### config.mk
export PLATFORM = asap7
export DESIGN_NAME = key_event_detector
export DESIGN_NICKNAME = d
export VERILOG_FILES = /design/src/rtl/key_pkg.sv /design/src/rtl/key_event_detector.sv
export SDC_FILE = /design/constraint.sdc
export NUM_CORES = 1
export LEC_CHECK = 0
export BUFFER_PORTS_ARGS = -buffer_cell BUFx2_ASAP7_75t_R
export CORE_ASPECT_RATIO = 0.9
export CORE_UTILIZATION = 55
export CORNER = TC
export CTS_BUF_LIST = BUFx8_ASAP7_75t_R
export CTS_CLUSTER_DIAMETER = 8
export DETAILED_ROUTE_END_ITERATION = 10
export PLACE_DENSITY = 0.78
export SYNTH_ARGS = -nofsm -noshare
export SYNTH_HDL_FRONTEND = slang
export SYNTH_SLANG_ARGS = --single-unit
### constraint.sdc
# times in ps, capacitances in fF
create_clock -name clk_1mhz -period 267 [get_ports clk_1mhz]
set_clock_uncertainty 5 [all_clocks]
set_input_delay 40.05 -clock clk_1mhz [delete_from_list [all_inputs] [get_ports clk_1mhz]]
set_output_delay 40.05 -clock clk_1mhz [all_outputs]
set_load 0.5 [all_outputs]
### src/rtl/key_pkg.sv
// Shared types and key-code constants for the keypad event path.
// Consumed by the key event detector and the game-control logic.
package key_pkg;

  localparam int KEY_W = 4;

  localparam logic [KEY_W-1:0] KEY_NONE = 4'd0;
  localparam logic [KEY_W-1:0] KEY_MAX  = 4'd11;

  typedef enum logic [1:0] {
    IDLE,
    PRESS_DB,
    HELD,
    RELEASE_DB
  } state_e;

endpackage

### src/rtl/key_event_detector.sv
// Debounces keypad press/release and emits one key_valid pulse per
// accepted keystroke, holding the accepted code until the next accept.
module key_event_detector
  import key_pkg::*;
#(
  parameter int DEBOUNCE_CYCLES = 20000
) (
  input  logic             clk_1mhz,
  input  logic             rst,
  input  logic             button_pressed,
  input  logic [KEY_W-1:0] button_value,
  output logic             key_valid,
  output logic [KEY_W-1:0] key_value,
  output logic             key_held
);

  localparam int CW = $clog2(DEBOUNCE_CYCLES + 1);
  localparam logic [CW-1:0] CNT_LAST = CW'(DEBOUNCE_CYCLES - 1);

  state_e           state_q, state_d;
  logic [CW-1:0]    cnt_q, cnt_d;
  logic [KEY_W-1:0] cand_q, cand_d;
  logic             valid_q, valid_d;
  logic [KEY_W-1:0] value_q, value_d;
  logic             held_q, held_d;

  logic act;
  logic same_cand;
  logic same_key;
  logic cnt_last;

  assign act       = button_pressed && (button_value != KEY_NONE);
  assign same_cand = (button_value == cand_q);
  assign same_key  = (button_value == value_q);
  assign cnt_last  = (cnt_q == CNT_LAST);

  always_ff @(posedge clk_1mhz or posedge rst) begin
    if (rst) begin
      state_q <= IDLE;
      cnt_q   <= '0;
      cand_q  <= KEY_NONE;
      valid_q <= 1'b0;
      value_q <= KEY_NONE;
      held_q  <= 1'b0;
    end else begin
      state_q <= state_d;
      cnt_q   <= cnt_d;
      cand_q  <= cand_d;
      valid_q <= valid_d;
      value_q <= value_d;
      held_q  <= held_d;
    end
  end

  always_comb begin
    state_d = state_q;
    cnt_d   = cnt_q;
    cand_d  = cand_q;
    unique case (state_q)
      IDLE: begin
        if (act) begin
          cand_d  = button_value;
          cnt_d   = '0;
          state_d = PRESS_DB;
        end
      end
      PRESS_DB: begin
        if (!act) begin
          cnt_d   = '0;
          state_d = IDLE;
        end else if (!same_cand) begin
          cand_d = button_value;
          cnt_d  = '0;
        end else if (cnt_last) begin
          cnt_d   = '0;
          state_d = HELD;
        end else begin
          cnt_d = cnt_q + 1'b1;
        end
      end
      HELD: begin
        if (!(act && same_key)) begin
          cnt_d   = '0;
          state_d = RELEASE_DB;
        end
      end
      RELEASE_DB: begin
        if (act && same_key) begin
          cnt_d   = '0;
          state_d = HELD;
        end else if (act) begin
          cnt_d = '0;
        end else if (cnt_last) begin
          cnt_d   = '0;
          state_d = IDLE;
        end else begin
          cnt_d = cnt_q + 1'b1;
        end
      end
      default: begin
        cnt_d   = '0;
        state_d = IDLE;
      end
    endcase
  end

  // Outputs are registered: compute their next values from the same edge.
  always_comb begin
    valid_d = 1'b0;
    value_d = value_q;
    held_d  = held_q;
    unique case (state_q)
      PRESS_DB: begin
        if (act && same_cand && cnt_last) begin
          valid_d = 1'b1;
          value_d = cand_q;
          held_d  = 1'b1;
        end
      end
      RELEASE_DB: begin
        if (!act && cnt_last) begin
          held_d = 1'b0;
        end
      end
      default: ;
    endcase
  end

  assign key_valid = valid_q;
  assign key_value = value_q;
  assign key_held  = held_q;

endmodule

==> flow_summary.toml <==
[placement]
dpl.cell_count = 274
port_buffers = 12
place.gp.congestion = 0.528
pre_cts_ws_ps = -11.2
dp_hpwl_um = 368

[timing]
final_hold_viol_count = 0
setup_violations = 1
period_minus_slack_ps = 267
rsz0062_at_grt = "yes"
min_period_over_period_pct = 100
final.setup.worst_slack_ps = -0.338
timing.fmax_ghz = 3.74
whs_ps = 18.0
tns_ps = -0.338
slew_violations = 0
slew_headroom_pct = 73.7
worst_pin_slew_ps = 84.1

[logic_synthesis]
synth_seq_cells = 27
synth_top_area_share_pct = 44.0
yosys-top-cells-area = "DFFASRHQNx1 (44%), XOR2x2 (5.5%), AND3x1 (5.3%)"
syn_area_per_cell_um2 = 0.143
synthesis.area_um2 = 23.3
yosysUniqueCellTypes = 30
synth-seq-area-share_pct = 44.0
netlist_instances = 163
synth_area_leader_cell = "DFFASRHQNx1"
ys_warn_count = 1

[route]
totalWireLength_um = 457
detail_route.drc_violations = 0
firstDrtPassIters = 3
via_per_inst = 6.49
wire_per_inst_um = 1.63
drt_iter0_drc = 31
ant_nets = 0
vias = 1818

[critical_path]
reg2reg_from = "cnt_q[1]"
cp_cell_sequence = "OR5x1 -> OR2x2 -> OR3x1 -> AND4x1 -> AO221x1"
cpPeakStageDelay_ps = 65
cp_top_family = "simple AND/OR/NAND/NOR gates"
critPathKind = "reg -> reg"
critPathMaxFanout = 5
path_buf_inv = 0
worst-r2r-setup-slack_ps = -0.3
startpoint = "cnt_q[1]"
required_ps = 303
end_kind = "register"
startpoint_type = "register"
critPathSlowestCell = "OR5x1"
worstPathArrival_ps = 303

[cts]
clockRootBuffer = "BUFx8"
cts_hold_buf = 0
clockBufferDepth = 2
cts.clk_slew.worst_paths_ps = 18
cts_tree = "done"
cts_max_level = 1
numCtsBuffers = 3
clkSinkCount = 27
clk_latency_ps = 46

[grt]
overflow = 0
grt_usage_pct = 7.98
first_global_vias = 1685
grt_pass1_wl_um = 748
grt_max_degree = 28

[power_and_ir_drop]
power_density_nw_per_um2 = 6380
vdd_drop_max_mv = 3.62
leakage_uw = 0.0254
power_uw = 192

[layout]
stdcell_count = 280
fin_nets = 244
antenna_cells = 0
drive_gt1_share_pct = 35.6
multi_input_comb_area_um2 = 11.9
area_delta_synth_final_pct = 29.3
seqCellArea_um2 = 10.2
n_fill_cell = 220

[die]
die-area_um2 = 72.4
die_h_um = 8.17
fp.dieW_um = 8.86
rows = 22
io_pins = 13
coreArea_um2 = 40.4
initial_core_util_pct = 57.6

[run_status]
failed_checks = "setup timing"
status = "finished with violations"

[job]
drv_cap = 0

[worst_hold_path]
hold_class = "in -> async"
-- worst min-delay path, cell delays in order --
cell	delay (ps)
BUFx2	15
INVx1	7
BUFx3	41
-- state kept, by name (all words and copies together) (netlist names) --
name,count
key_valid,1
key_value,4
cand_q,4
cnt_q,15
key_held,1
state_q,2
-- final timing paths --
path	cells after the start	to
worst min register to register	2	cnt_q[8]
worst max register to register	5	cnt_q[12]
worst max-delay path	5	cnt_q[12]
max in group asynchronous	3	cnt_q[7]
min in group clk_1mhz	2	cand_q[2]
worst min-delay path	3	key_value[3]
-- through the flow --
step,area (µm²),util (%)
after floorplan,24.6,-
after global placement,29.3,72.6
after detailed placement,29.3,72.6
after CTS,30.0,74.2
after global routing,30.1,74.5
final,30.1,74.5
-- Yosys cell counts --
master       instances
BUFx3                1
AO32x1               3
AO21x1               8
OR3x1               11
NOR2x1               4
NOR3x1               1
AND2x2               4
AO21x2               1
DFFASRHQNx1         27
OA21x2               8
OAI21x1              8
AND3x1              14
AO221x1              2
BUFx6f               1
AOI21x1              8
OR4x1                2
XNOR2x2              1
OA211x2              4
NAND2x1              9
AND4x1               7
BUFx2                2
OR4x2                1
AND5x1               1
XOR2x2               8
INVx1               20
TIEHIx1              1
AOI211x1             1
OR5x1                2
OR2x2                2
AO22x1               1
-- metal layers --
| metal | vias up | GRT usage [%] | routed length (µm) |
|---|---|---|---|
| M1 | 697 | - | - |
| M2 | 989 | 19.4 | 173 |
| M3 | 122 | 15.9 | 225 |
| M4 | 10 | 1.72 | 49 |
| M5 | 0 | 1.84 | 9 |
| M6 | 0 | 0 | 0 |
| M7 | - | 0 | 0 |
-- what timing repair did --
item	4_1_cts	5_1_grt
setup buffers	1	1
endpoints found under the setup margin	13	11
endpoints found under the hold margin	0	0
resized for setup	1	0
pin swaps	3	9
-- cell type report --
| cell class | instances | share of cell area [%] |
|---|---|---|
| multi-input cells | 111 | 39.5 |
| repair buffers | 47 | 13.5 |
| tie cells | 27 | 3.92 |
| flip-flops and latches | 27 | 34.0 |
| inverters | 20 | 2.91 |
| well taps | 44 | 4.26 |
| clock buffers | 3 | 1.74 |
| clock inverters | 1 | 0.145 |
-- cells in the final DEF (no fill, tap or decap), types with 6 or more instances in the layout --
| cell type | n |
|---|---|
| BUFx2 | 12 |
| AND3x1 | 14 |
| NAND2x1 | 8 |
| AOI21x1 | 8 |
| AO21x1 | 6 |
| OA21x2 | 8 |
| OAI21x1 | 8 |
| INVx1 | 21 |
| OR3x1 | 11 |
| XOR2x2 | 8 |
| TIEHIx1 | 27 |
| BUFx3 | 33 |
| AND4x1 | 6 |
| DFFASRHQNx1 | 27 |
-- power by group --
part,leakage [µW],switching (µW),internal (µW)
logic,0.0203,19.8,16.7
clock network,0.000742,35.2,39.2
registers,0.00428,1.72,79.2
total,0.0254,56.7,135
-- cell families (layout without fill, tap and decap cells) --
kind of cell              Yosys count  after routing  share of synthesized area [%]
DFF                                27             27                           44.0
other                               1             27                          0.188
buffers and inverters              24             71                           5.39
xor gates and xnor gates            9              9                           6.20
AOI/OAI and AO/OA                  44             44                           21.1
and+or+nand+nor                    58             58                           23.2
(Power assumes the default switching activity.)
